File: config.mk
export PLATFORM = asap7
export DESIGN_NAME = eth_tx_framer_flat
export DESIGN_NICKNAME = d
export VERILOG_FILES = /design/src/rtl/eth_tx_framer_if.sv /design/src/rtl/eth_tx_framer.sv /design/src/flat_wrapper.sv
export SDC_FILE = /design/constraint.sdc
export NUM_CORES = 1
export LEC_CHECK = 0
export BUFFER_PORTS_ARGS = -buffer_cell BUFx2_ASAP7_75t_R
export CAP_MARGIN = 20
export CORE_MARGIN = 0.5
export CORE_UTILIZATION = 45
export CORNER = BC
export DETAILED_ROUTE_END_ITERATION = 6
export GPL_TIMING_DRIVEN = 0
export MAX_ROUTING_LAYER = M5
export PLACE_DENSITY_LB_ADDON = 0.08
export SLEW_MARGIN = 15
export SYNTH_ARGS = -nofsm -noshare
export SYNTH_HDL_FRONTEND = slang
export SYNTH_SLANG_ARGS = --single-unit
File: constraint.sdc
# times in ps, capacitances in fF
create_clock -name CLK -period 540 [get_ports CLK]
set_input_delay 108 -clock CLK [delete_from_list [all_inputs] [get_ports CLK]]
set_output_delay 108 -clock CLK [all_outputs]
set_load 10 [all_outputs]
File: src/rtl/eth_tx_framer_if.sv
// eth_tx_framer client/stream bundle.
// master = framer side, slave = clients plus downstream MAC.
interface eth_tx_framer_if #(
  parameter int NUM_CH = 2
);
  localparam int CW = (NUM_CH > 1) ? $clog2(NUM_CH) : 1;

  logic [NUM_CH-1:0]    REQ_VLD;
  logic [NUM_CH*48-1:0] REQ_DST_MAC;
  logic [NUM_CH*16-1:0] REQ_ETHERTYPE;
  logic [NUM_CH-1:0]    REQ_DONE;
  logic [NUM_CH-1:0]    CH_EN;
  logic [NUM_CH*8-1:0]  CH_DATA;
  logic [NUM_CH-1:0]    CH_LAST;
  logic [7:0]           OUT_DATA;
  logic                 OUT_DATA_VLD;
  logic                 OUT_LAST;
  logic [CW-1:0]        OUT_CH;
  logic                 OUT_TRUNC;

  modport master (
    input  REQ_VLD,
    input  REQ_DST_MAC,
    input  REQ_ETHERTYPE,
    input  CH_DATA,
    input  CH_LAST,
    output REQ_DONE,
    output CH_EN,
    output OUT_DATA,
    output OUT_DATA_VLD,
    output OUT_LAST,
    output OUT_CH,
    output OUT_TRUNC
  );

  modport slave (
    output REQ_VLD,
    output REQ_DST_MAC,
    output REQ_ETHERTYPE,
    output CH_DATA,
    output CH_LAST,
    input  REQ_DONE,
    input  CH_EN,
    input  OUT_DATA,
    input  OUT_DATA_VLD,
    input  OUT_LAST,
    input  OUT_CH,
    input  OUT_TRUNC
  );
endinterface

File: src/rtl/eth_tx_framer.sv
// Multi-channel Ethernet TX framer.
// Round-robin grant, header insert, payload pad/truncate.
module eth_tx_framer #(
  parameter logic [47:0] SRC_MAC     = 48'h000A35000001,
  parameter int          NUM_CH      = 2,
  parameter int          MIN_PAYLOAD = 46,
  parameter int          MAX_PAYLOAD = 1500,
  parameter bit          VLAN_EN     = 1'b0,
  parameter logic [15:0] VLAN_TCI    = 16'h0000
) (
  input logic            CLK,
  input logic            RST,
  eth_tx_framer_if.master bus
);
  localparam int CW = (NUM_CH > 1) ? $clog2(NUM_CH) : 1;
  localparam int HL = VLAN_EN ? 18 : 14;
  localparam int HW = HL * 8;

  typedef enum logic [2:0] {
    IDLE,
    HDR,
    PAYLOAD,
    PAD,
    DONE
  } state_t;

  state_t        state;
  logic [CW-1:0] ptr;
  logic [CW-1:0] gch;
  logic [HW-1:0] hdr_sr;
  logic [4:0]    hcnt;
  logic [10:0]   pcnt;
  logic [10:0]   pcnt_nx;

  logic              any_req;
  logic [CW-1:0]     pick;
  logic [47:0]       dst_sel;
  logic [15:0]       et_sel;
  logic [HW-1:0]     hdr_init;
  logic [7:0]        dat_g;
  logic              last_g;
  logic [NUM_CH-1:0] gsel;

  function automatic logic [CW-1:0] rr_idx(
    input logic [CW-1:0] base,
    input int            off
  );
    int s;
    s = int'(base) + off;
    if (s >= NUM_CH) s = s - NUM_CH;
    return CW'(s);
  endfunction

  assign pcnt_nx = pcnt + 11'd1;

  // first requester at or after the pointer, wrapping
  always_comb begin
    any_req = 1'b0;
    pick    = ptr;
    for (int i = NUM_CH - 1; i >= 0; i--) begin
      if (bus.REQ_VLD[rr_idx(ptr, i)]) begin
        any_req = 1'b1;
        pick    = rr_idx(ptr, i);
      end
    end
  end

  // channel muxes: header fields of the pick, payload of the grant
  always_comb begin
    dst_sel = '0;
    et_sel  = '0;
    dat_g   = 8'h00;
    last_g  = 1'b0;
    for (int i = 0; i < NUM_CH; i++) begin
      if (pick == CW'(i)) begin
        dst_sel = bus.REQ_DST_MAC[i*48 +: 48];
        et_sel  = bus.REQ_ETHERTYPE[i*16 +: 16];
      end
      if (gch == CW'(i)) begin
        dat_g  = bus.CH_DATA[i*8 +: 8];
        last_g = bus.CH_LAST[i];
      end
    end
  end

  // one-hot of the granted channel for CH_EN / REQ_DONE
  always_comb begin
    gsel      = '0;
    gsel[gch] = 1'b1;
  end

  if (VLAN_EN) begin : g_vlan
    assign hdr_init = {dst_sel, SRC_MAC, 8'h81, 8'h00, VLAN_TCI, et_sel};
  end else begin : g_plain
    assign hdr_init = {dst_sel, SRC_MAC, et_sel};
  end

  // framer FSM; header is latched whole at grant and shifted out
  always_ff @(posedge CLK) begin
    if (RST) begin
      state            <= IDLE;
      ptr              <= '0;
      gch              <= '0;
      hdr_sr           <= '0;
      hcnt             <= '0;
      pcnt             <= '0;
      bus.OUT_DATA     <= 8'h00;
      bus.OUT_DATA_VLD <= 1'b0;
      bus.OUT_LAST     <= 1'b0;
      bus.OUT_CH       <= '0;
      bus.OUT_TRUNC    <= 1'b0;
      bus.CH_EN        <= '0;
      bus.REQ_DONE     <= '0;
    end else begin
      bus.CH_EN     <= '0;
      bus.REQ_DONE  <= '0;
      bus.OUT_LAST  <= 1'b0;
      bus.OUT_TRUNC <= 1'b0;
      unique case (state)
        IDLE: begin
          bus.OUT_DATA_VLD <= 1'b0;
          bus.OUT_DATA     <= 8'h00;
          if (any_req) begin
            gch        <= pick;
            bus.OUT_CH <= pick;
            hdr_sr     <= hdr_init;
            hcnt       <= '0;
            state      <= HDR;
          end
        end
        HDR: begin
          bus.OUT_DATA_VLD <= 1'b1;
          bus.OUT_DATA     <= hdr_sr[HW-1 -: 8];
          hdr_sr           <= hdr_sr << 8;
          hcnt             <= hcnt + 5'd1;
          if (hcnt == 5'(HL - 2)) begin
            bus.CH_EN <= gsel;
          end
          if (hcnt == 5'(HL - 1)) begin
            pcnt  <= '0;
            state <= PAYLOAD;
          end
        end
        PAYLOAD: begin
          bus.OUT_DATA <= dat_g;
          pcnt         <= pcnt_nx;
          if (last_g) begin
            if (pcnt_nx >= 11'(MIN_PAYLOAD)) begin
              bus.OUT_LAST <= 1'b1;
              state        <= DONE;
            end else begin
              state <= PAD;
            end
          end else if (pcnt_nx == 11'(MAX_PAYLOAD)) begin
            bus.OUT_LAST  <= 1'b1;
            bus.OUT_TRUNC <= 1'b1;
            state         <= DONE;
          end
        end
        PAD: begin
          bus.OUT_DATA <= 8'h00;
          pcnt         <= pcnt_nx;
          if (pcnt_nx >= 11'(MIN_PAYLOAD)) begin
            bus.OUT_LAST <= 1'b1;
            state        <= DONE;
          end
        end
        DONE: begin
          bus.OUT_DATA_VLD <= 1'b0;
          bus.OUT_DATA     <= 8'h00;
          bus.REQ_DONE     <= gsel;
          ptr              <= rr_idx(gch, 1);
          state            <= IDLE;
        end
        default: state <= IDLE;
      endcase
    end
  end
endmodule

File: src/flat_wrapper.sv
// flat-port wrapper written by rule: the top's interface ports become plain ports
module eth_tx_framer_flat 
#(
  parameter logic [47:0] SRC_MAC     = 48'h000A35000001,
  parameter int          NUM_CH      = 2,
  parameter int          MIN_PAYLOAD = 46,
  parameter int          MAX_PAYLOAD = 1500,
  parameter bit          VLAN_EN     = 1'b0,
  parameter logic [15:0] VLAN_TCI    = 16'h0000
)
  (CLK, RST, bus_REQ_VLD, bus_REQ_DST_MAC, bus_REQ_ETHERTYPE, bus_CH_DATA, bus_CH_LAST, bus_REQ_DONE, bus_CH_EN, bus_OUT_DATA, bus_OUT_DATA_VLD, bus_OUT_LAST, bus_OUT_CH, bus_OUT_TRUNC);
  eth_tx_framer_if #(.NUM_CH(NUM_CH)) bus_i ();
  input logic CLK;
  input logic RST;
  input wire logic [$bits(bus_i.REQ_VLD)-1:0] bus_REQ_VLD;
  input wire logic [$bits(bus_i.REQ_DST_MAC)-1:0] bus_REQ_DST_MAC;
  input wire logic [$bits(bus_i.REQ_ETHERTYPE)-1:0] bus_REQ_ETHERTYPE;
  input wire logic [$bits(bus_i.CH_DATA)-1:0] bus_CH_DATA;
  input wire logic [$bits(bus_i.CH_LAST)-1:0] bus_CH_LAST;
  output wire logic [$bits(bus_i.REQ_DONE)-1:0] bus_REQ_DONE;
  output wire logic [$bits(bus_i.CH_EN)-1:0] bus_CH_EN;
  output wire logic [$bits(bus_i.OUT_DATA)-1:0] bus_OUT_DATA;
  output wire logic [$bits(bus_i.OUT_DATA_VLD)-1:0] bus_OUT_DATA_VLD;
  output wire logic [$bits(bus_i.OUT_LAST)-1:0] bus_OUT_LAST;
  output wire logic [$bits(bus_i.OUT_CH)-1:0] bus_OUT_CH;
  output wire logic [$bits(bus_i.OUT_TRUNC)-1:0] bus_OUT_TRUNC;
  assign bus_i.REQ_VLD = bus_REQ_VLD;
  assign bus_i.REQ_DST_MAC = bus_REQ_DST_MAC;
  assign bus_i.REQ_ETHERTYPE = bus_REQ_ETHERTYPE;
  assign bus_i.CH_DATA = bus_CH_DATA;
  assign bus_i.CH_LAST = bus_CH_LAST;
  assign bus_REQ_DONE = bus_i.REQ_DONE;
  assign bus_CH_EN = bus_i.CH_EN;
  assign bus_OUT_DATA = bus_i.OUT_DATA;
  assign bus_OUT_DATA_VLD = bus_i.OUT_DATA_VLD;
  assign bus_OUT_LAST = bus_i.OUT_LAST;
  assign bus_OUT_CH = bus_i.OUT_CH;
  assign bus_OUT_TRUNC = bus_i.OUT_TRUNC;
  eth_tx_framer #(.SRC_MAC(SRC_MAC), .NUM_CH(NUM_CH), .MIN_PAYLOAD(MIN_PAYLOAD), .MAX_PAYLOAD(MAX_PAYLOAD), .VLAN_EN(VLAN_EN), .VLAN_TCI(VLAN_TCI)) u_core (.CLK(CLK), .RST(RST), .bus(bus_i));
endmodule
File: asap7_excerpts/config.mk
# Excerpt of asap7/config.mk
# A value set with ?= is a default, which the design's own settings replace.
export DONT_USE_CELLS          = *x1p*_ASAP7* *xp*_ASAP7*
export DONT_USE_CELLS          += SDF* ICG*
export PLACE_DENSITY ?= 0.60
export MIN_ROUTING_LAYER       ?= M2
export MIN_CLK_ROUTING_LAYER   ?= M4
export MAX_ROUTING_LAYER       ?= M7
File: asap7_excerpts/tech.lef
# Excerpt of asap7/lef/asap7_tech_1x_201209.lef
LAYER M1
  TYPE ROUTING ;
  DIRECTION VERTICAL ;
  PITCH 0.036 ;
  WIDTH 0.018 ;
END M1
LAYER M2
  TYPE ROUTING ;
  DIRECTION HORIZONTAL ;
  WIDTH 0.018 ;
  PITCH 0.045 0.036 ;
END M2
LAYER M3
  TYPE ROUTING ;
  DIRECTION VERTICAL ;
  PITCH 0.036 ;
  WIDTH 0.018 ;
END M3
LAYER M4
  TYPE ROUTING ;
  DIRECTION HORIZONTAL ;
  PITCH 0.048 ;
  WIDTH 0.024 ;
END M4
LAYER M5
  TYPE ROUTING ;
  DIRECTION VERTICAL ;
  PITCH 0.048 ;
  WIDTH 0.024 ;
END M5
LAYER M6
  TYPE ROUTING ;
  DIRECTION HORIZONTAL ;
  PITCH 0.064 ;
  WIDTH 0.032 ;
END M6
LAYER M7
  TYPE ROUTING ;
  DIRECTION VERTICAL ;
  PITCH 0.064 ;
  WIDTH 0.032 ;
  TYPE ROUTING ;
  DIRECTION VERTICAL ;
END M7
# Excerpt of asap7/lef/asap7sc7p5t_28_R_1x_220121a.lef
SITE asap7sc7p5t
  CLASS CORE ;
  SIZE 0.054 BY 0.270 ;
END asap7sc7p5t
File: asap7_excerpts/setRC.tcl
# Excerpt of asap7/setRC.tcl
# Resistance in kohm and capacitance in fF, per um of wire. Final timing uses extracted values instead.
set_layer_rc -layer M2 -resistance 4.62311E-02 -capacitance 1.84542E-01
set_layer_rc -layer M3 -resistance 3.63251E-02 -capacitance 1.53955E-01
set_layer_rc -layer M4 -resistance 2.03083E-02 -capacitance 1.89434E-01
set_layer_rc -layer M5 -resistance 1.93005E-02 -capacitance 1.71593E-01
set_layer_rc -layer M6 -resistance 1.18619E-02 -capacitance 1.76146E-01
set_layer_rc -layer M7 -resistance 1.25311E-02 -capacitance 1.47030E-01
set_wire_rc -signal -resistance 3.23151E-02 -capacitance 1.73323E-01
set_wire_rc -clock -resistance 5.13971E-02 -capacitance 1.44549E-01
File: asap7_excerpts/cells.lib
/* Excerpt of the cell library that the flow read, with its values unchanged. Cells: for some kinds
   of gate, the type with the most total area after synthesis. It also covers part of the worst
   setup path after layout. Some of that path's arcs have their delay table, with only the index
   points near the path's slews and loads. The other tables are samples, cut to their first index
   points. All files have the units and conditions of the first. Everything else is left out. */
/* asap7/lib/NLDM/asap7sc7p5t_INVBUF_RVT_FF_nldm_220122.lib.gz */
library (asap7sc7p5t_INVBUF_RVT_FF_nldm_211120) {
  delay_model : table_lookup;
  capacitive_load_unit (1,ff);
  leakage_power_unit : "1pW";
  time_unit : "1ps";
  voltage_unit : "1V";
  nom_temperature : 0;
  nom_voltage : 0.77;
  operating_conditions (PVT_0P77V_0C) {
    process : 1;
    temperature : 0;
    voltage : 0.77;
  }
  lu_table_template (delay_template_7x7_x1) {
    variable_1 : input_net_transition;
    variable_2 : total_output_net_capacitance;
  }
  cell (BUFx2_ASAP7_75t_R) {
    area : 0.0729;
    leakage_power () {
      value : 86.9786;
    }
    pin (Y) {
      direction : output;
      function : "A";
      max_capacitance : 92.16;
      timing () {
        related_pin : "A";
        timing_sense : positive_unate;
        timing_type : combinational;
        cell_rise (delay_template_7x7_x1) {
          index_1 ("20, 40, 80");
          index_2 ("2.88, 5.76, 11.52, 23.04, 46.08");
          values ( \
            "19.4002, 23.4934, 31.2509, 46.5124, 76.8973", \
            "23.184, 27.2907, 35.1222, 50.3904, 80.7705", \
            "28.1015, 32.3042, 40.0777, 55.4388, 85.8452" \
          );
        }
      }
    }
    pin (A) {
      direction : input;
      capacitance : 0.577042;
    }
  }
  cell (INVx1_ASAP7_75t_R) {
    area : 0.04374;
    pin (Y) {
      direction : output;
      function : "!A";
      max_capacitance : 46.08;
      timing () {
        related_pin : "A";
        timing_sense : negative_unate;
        timing_type : combinational;
        cell_rise (delay_template_7x7_x1) {
          index_1 ("10, 20, 40");
          index_2 ("2.88, 5.76, 11.52");
          values ( \
            "12.5882, 20.1878, 35.2695", \
            "16.0743, 23.6779, 38.7117", \
            "21.4407, 30.6086, 45.8807" \
          );
        }
      }
    }
    pin (A) {
      direction : input;
      capacitance : 0.683716;
    }
  }
}
/* asap7/lib/NLDM/asap7sc7p5t_OA_RVT_FF_nldm_211120.lib.gz */
library (asap7sc7p5t_OA_RVT_FF_nldm_211120) {
  cell (OA21x2_ASAP7_75t_R) {
    area : 0.10206;
    leakage_power () {
      value : 118.393;
    }
    pin (Y) {
      direction : output;
      function : "(A1 * B) + (A2 * B)";
      max_capacitance : 92.16;
    }
    pin (A1) {
      direction : input;
      capacitance : 0.618357;
    }
    pin (A2) {
      direction : input;
      capacitance : 0.64849;
    }
    pin (B) {
      direction : input;
      capacitance : 0.636321;
    }
  }
}
/* asap7/lib/NLDM/asap7sc7p5t_SIMPLE_RVT_FF_nldm_211120.lib.gz */
library (asap7sc7p5t_SIMPLE_RVT_FF_nldm_250407) {
  cell (AND2x2_ASAP7_75t_R) {
    area : 0.08748;
    cell_leakage_power : 91.3895;
    leakage_power () {
      value : 91.3895;
    }
    pin (Y) {
      direction : output;
      function : "(A * B)";
      max_capacitance : 92.16;
    }
    pin (A) {
      direction : input;
      capacitance : 0.565527;
    }
    pin (B) {
      direction : input;
      capacitance : 0.577011;
    }
  }
  cell (NOR2x1_ASAP7_75t_R) {
    area : 0.08748;
    cell_leakage_power : 45.8729;
    leakage_power () {
      value : 45.8729;
    }
    pin (Y) {
      direction : output;
      function : "(!A * !B)";
      max_capacitance : 46.08;
    }
    pin (A) {
      direction : input;
      capacitance : 1.08944;
    }
    pin (B) {
      direction : input;
      capacitance : 1.10419;
    }
  }
}
/* asap7/lib/NLDM/asap7sc7p5t_SEQ_RVT_FF_nldm_220123.lib */
library (asap7sc7p5t_SEQ_RVT_FF_nldm_220123) {
  lu_table_template (delay_template_7x7) {
    variable_1 : input_net_transition;
    variable_2 : total_output_net_capacitance;
  }
  power_lut_template (passive_power_template_7x1) {
    variable_1 : input_transition_time;
  }
  cell (DFFHQNx1_ASAP7_75t_R) {
    area : 0.2916;
    leakage_power () {
      value : 150.698;
    }
    pin (QN) {
      direction : output;
      function : "IQN";
      max_capacitance : 46.08;
      timing () {
        related_pin : "CLK";
        timing_sense : non_unate;
        timing_type : rising_edge;
        cell_fall (delay_template_7x7) {
          index_1 ("5, 10, 20, 40");
          index_2 ("1.44, 2.88, 5.76");
          values ( \
            "35.789, 41.5655, 50.4255", \
            "37.3171, 43.095, 51.954", \
            "40.0331, 45.8049, 54.6668", \
            "43.9543, 49.7248, 58.5865" \
          );
        }
      }
    }
    pin (CLK) {
      direction : input;
      capacitance : 0.52201;
      internal_power () {
        when : "(!D * !QN)";
        fall_power (passive_power_template_7x1) {
          index_1 ("5, 10, 20");
          values ( \
            "0.729938, 0.724046, 0.718802" \
          );
        }
      }
    }
    pin (D) {
      direction : input;
      capacitance : 0.62135;
    }
    ff (IQN,IQNN) {
      clocked_on : "CLK";
      next_state : "!D";
    }
  }
}
# Use of the excerpt's cells after synthesis
# cell_type n area_um2
set synth_cell_usage {}
lappend synth_cell_usage {DFFHQNx1 148 43.157}
lappend synth_cell_usage {OA21x2 154 15.717}
lappend synth_cell_usage {AND2x2 149 13.035}
lappend synth_cell_usage {BUFx2 61 4.447}
lappend synth_cell_usage {NOR2x1 45 3.937}
lappend synth_cell_usage {INVx1 42 1.837}
lappend synth_cell_usage {{types not in the excerpt (29)} 241 29.612}
lappend synth_cell_usage {{all cells} 840 111.741}

# Worst setup path after layout, arc by arc
# Extracted parasitics: loads include the wires, and delays are computed at the effective capacitance, not at the whole load.
dict set report layout_path_start {
  kind {register -> output}
  launch_clock_arrival_ps 60.8
}
# cell_type arc edges input_wire_delay_ps input_slew_ps fanout output_load_fF cell_delay_ps out_arrival_ps
set layout_path_arcs {}
lappend layout_path_arcs {DFFHQNx1 {CLK to QN} {rise to fall} 0.0 12.3 5 3.83 46.5 107.3}
lappend layout_path_arcs {INVx1 {A to Y} {fall to rise} 0.2 30.3 3 3.26 19.8 127.2}
lappend layout_path_arcs {BUFx2 {A to Y} {rise to rise} 0.4 26.5 10 14.32 34.4 162.1}
lappend layout_path_arcs {BUFx2 {A to Y} {rise to rise} 4.2 50.3 1 10.20 34.1 200.3}
dict set report layout_path_end {
  arrival_ps 201.3
  required_ps 432.0
  slack_ps 230.7
}

==> results.py <==
metrics = {
    "job": {
        "cap_viol_max_count": 0,
    },
    "power": {
        "p_leak_nw": 85.7,
        "power.density_nw_per_um2": 14300,
        "internal_power_w": 0.00119,
        "ir_drop_mv": 6.07,
        "p_switching_w": 0.000714,
        "comb_power_share": 0.420,
        "p_seq_frac": 0.340,
        "pwr-share-clk": 0.241,
        "sw_frac_of_total": 0.375,
        "finalPower_w": 0.00191,
    },
    "critical_path": {
        "crit_top_cell": "BUFx2",
        "r2r_end": "u_core.hdr_sr[99]",
        "cp_slowest_stage_delay_ps": 46,
        "critical_path.reg2reg.startpoint": "u_core.state[2]",
        "path_delay_family": "buffers and inverters",
        "worstPathMaxFanout": 10,
        "reg2reg_slack_ps": 305,
        "cp.arrival_ps": 201,
        "required_ps": 432,
        "cp-end-kind": "primary output",
        "reg2regPathDepth": 8,
        "slowest_stage": "DFFHQNx1",
        "path_class": "flop to primary output",
        "crit_chain": "INVx1, BUFx2, BUFx2",
        "startpoint_type": "flop",
        "cp_num_buf_inv": 3,
    },
    "placement": {
        "dp_hpwl_microns": 1880,
        "dpl.cell_count": 1120,
        "pre_cts_ws_ps": 257,
        "portBuffers": 164,
        "gp_congestion": 0.604,
    },
    "cts": {
        "htree_num_levels": 4,
        "cts_resized": 0,
        "clk_pin_slew_ps": 15,
        "clock_sink_count": 148,
        "cts_tree": "done",
        "postCtsSetupRepairBufs": 0,
        "cts-root-buf": "BUFx4",
        "clkLatencyLatePin_ps": 64,
        "cts_hold_buffers": 0,
        "clk_path_buf_depth": 2,
        "cts_made_buffers": 17,
    },
    "global_route": {
        "busiest_layer": "M2",
        "grt_overflow_total": 0,
        "grt_pass1_wl_microns": 3910,
        "track_usage": 0.143,
        "grt_pass1_vias": 7827,
        "grt_max_degree": 17,
        "grtUsagem3": 0.199,
        "gr-usage-m2": 0.281,
        "grt_util_m4": 0.0361,
    },
    "die": {
        "die_y_microns": 16.8,
        "coreArea_sq_um": 246,
        "rows": 58,
        "ios": 166,
        "die_area_sq_um": 281,
        "start_util": 0.454,
        "dieWidth_microns": 16.8,
    },
    "route": {
        "wl_per_cell_microns": 2.16,
        "wl_m4_microns": 179,
        "wl_m2_microns": 1130,
        "drc": 0,
        "first_iter_violations": 181,
        "vias_per_cell": 7.10,
        "dr.pass1.iters": 4,
        "m3_wirelength_microns": 1110,
        "num_vias": 8175,
        "drt.antenna.violating_nets": 0,
        "wl_microns": 2490,
    },
    "outcome": {
        "status": "finished clean",
    },
    "final_layout": {
        "syn_to_final_growth_pct": 19.2,
        "final_cell_mix": "BUFx2, OA21x2, AND2x2",
        "final_cell_count_no_fill": 1152,
        "finalNetCount": 1173,
        "final_common_cell": "BUFx2",
        "antennaDiodeCount": 0,
        "drive_gt1_frac": 0.579,
    },
    "min_path": {
        "worstHoldStart": "u_core.hdr_sr[45]",
        "worstHoldPathType": "flop to flop",
        "min_path_cells": 1,
        "min_to": "u_core.hdr_sr[53]",
    },
    "timing": {
        "worst_pin_slew_ps": 71.5,
        "hold_violations": 0,
        "fin_worst_skew_ps": 4.62,
        "fin_crit_ps": 309,
        "maxSlewViolCount": 0,
        "period_share": 0.573,
        "slew_headroom": 0.777,
        "timing.fmax_ghz": 3.23,
        "fin_tns_setup_ps": 0,
        "hold_ws_ps": 31.1,
        "rsz0062_at_grt": "no",
        "worst_slack_ps": 231,
        "setup_violations": 0,
    },
    "synthesis": {
        "synth-seq-cells": 148,
        "seq_area_frac_synth": 0.386,
        "ys.flop_type": "DFFHQNx1",
        "syn_nets": 990,
        "synthArstFlopShare": 0,
        "synth.area.top_cells": "DFFHQNx1, OA21x2, AND2x2, OAI22x1, BUFx2",
        "synth.top_cell.area_share": 0.386,
        "postSynthCellCount": 840,
        "syn_area_sq_um": 112,
        "synth_warnings": 1,
        "synth_area_leader_cell": "DFFHQNx1",
        "yosysUniqueCellTypes": 35,
        "avgSynthCellArea_sq_um": 0.133,
    },
}
[routing by layer]
metal | share of wire | vias to the layer above
M7 | 0 | -
M6 | 0 | 0
M5 | 0.026 | 0
M4 | 0.072 | 103
M3 | 0.45 | 361
M2 | 0.45 | 4407
M1 | - | 3304
[synthesized netlist by cell type, types with 10 or more instances]
cell type	n
NOR2x1	45
NAND2x1	11
BUFx2	61
AO21x1	13
BUFx3	10
OAI22x1	81
DFFHQNx1	148
AOI21x1	15
OA21x2	154
OR3x1	35
INVx1	42
AND2x2	149
[sequential cells by signal, indices dropped and copies added, names as in the netlist]
| register | cells |
|---|---|
| u_core.bus.OUT_LAST | 1 |
| u_core.gch | 1 |
| u_core.hcnt | 5 |
| u_core.ptr | 1 |
| u_core.bus.OUT_TRUNC | 1 |
| u_core.bus.CH_EN | 2 |
| u_core.bus.REQ_DONE | 2 |
| u_core.bus.OUT_DATA_VLD | 1 |
| u_core.hdr_sr | 112 |
| u_core.pcnt | 11 |
| u_core.bus.OUT_DATA | 8 |
| u_core.state | 3 |
[power by group through the flow]
| stage | registers [W] | logic [W] | clock network [W] |
|---|---|---|---|
| floorplan | 0.000648 | 0.000684 | 0 |
| global placement | 0.000662 | 0.000798 | 0 |
| detailed placement | 0.000661 | 0.000798 | 0 |
| CTS | 0.000648 | 0.000801 | 0.000461 |
| global route | 0.000652 | 0.000835 | 0.000474 |
| finish | 0.000647 | 0.000800 | 0.000459 |
[through the flow]
step,cell area [sq um],util
6_report,133,0.541
5_1_grt,133,0.541
4_1_cts,133,0.541
3_5_place_dp,127,0.516
3_3_place_gp,127,0.516
2_1_floorplan,112,-
[worst register-to-register path, stage by stage (launching register included)]
cell and delay [ps]:
DFFHQNx1 36, BUFx3 21, AND3x1 31, OAI21x1 26
NAND2x1 27, BUFx3 28, BUFx3 28, OAI22x1 15
OA21x2 18
[layout make-up]
cell class	instances	area [sq um]
sequential	148	43.2
fill	1417	113
tap	116	3.38
multi-input combinational	575	60.9
clock buffer	23	4.99
buffer	75	5.86
timing repair buffer	164	12.0
clock inverter	9	1.15
inverter	42	1.84
[cell families (layout without fill, tap and decap cells)]
| logic type | after synthesis | after routing | share of synthesized area |
|---|---|---|---|
| AND/OR/NAND/NOR | 269 | 269 | 0.216 |
| AO/OA/AOI/OAI | 302 | 302 | 0.324 |
| buffers and inverters | 117 | 313 | 0.0689 |
| XOR/XNOR | 2 | 2 | 0.00287 |
| flip-flops | 148 | 148 | 0.386 |
| adder cells (fa/ha/maj) | 2 | 2 | 0.00235 |
[worst max path at each step]
stage                        end  slack [ps]            from  cells after the start
2_1_floorplan   u_core.hdr_sr[0]         301  bus_REQ_VLD[1]                      7
3_3_place_gp   u_core.hdr_sr[95]         258  bus_REQ_VLD[1]                      8
3_5_place_dp   u_core.hdr_sr[95]         257  bus_REQ_VLD[1]                      8
4_1_cts               bus_OUT_CH         230      u_core.gch                      3
5_1_grt               bus_OUT_CH         222      u_core.gch                      3
6_report              bus_OUT_CH         231      u_core.gch                      3
(Power assumes the default switching activity.)
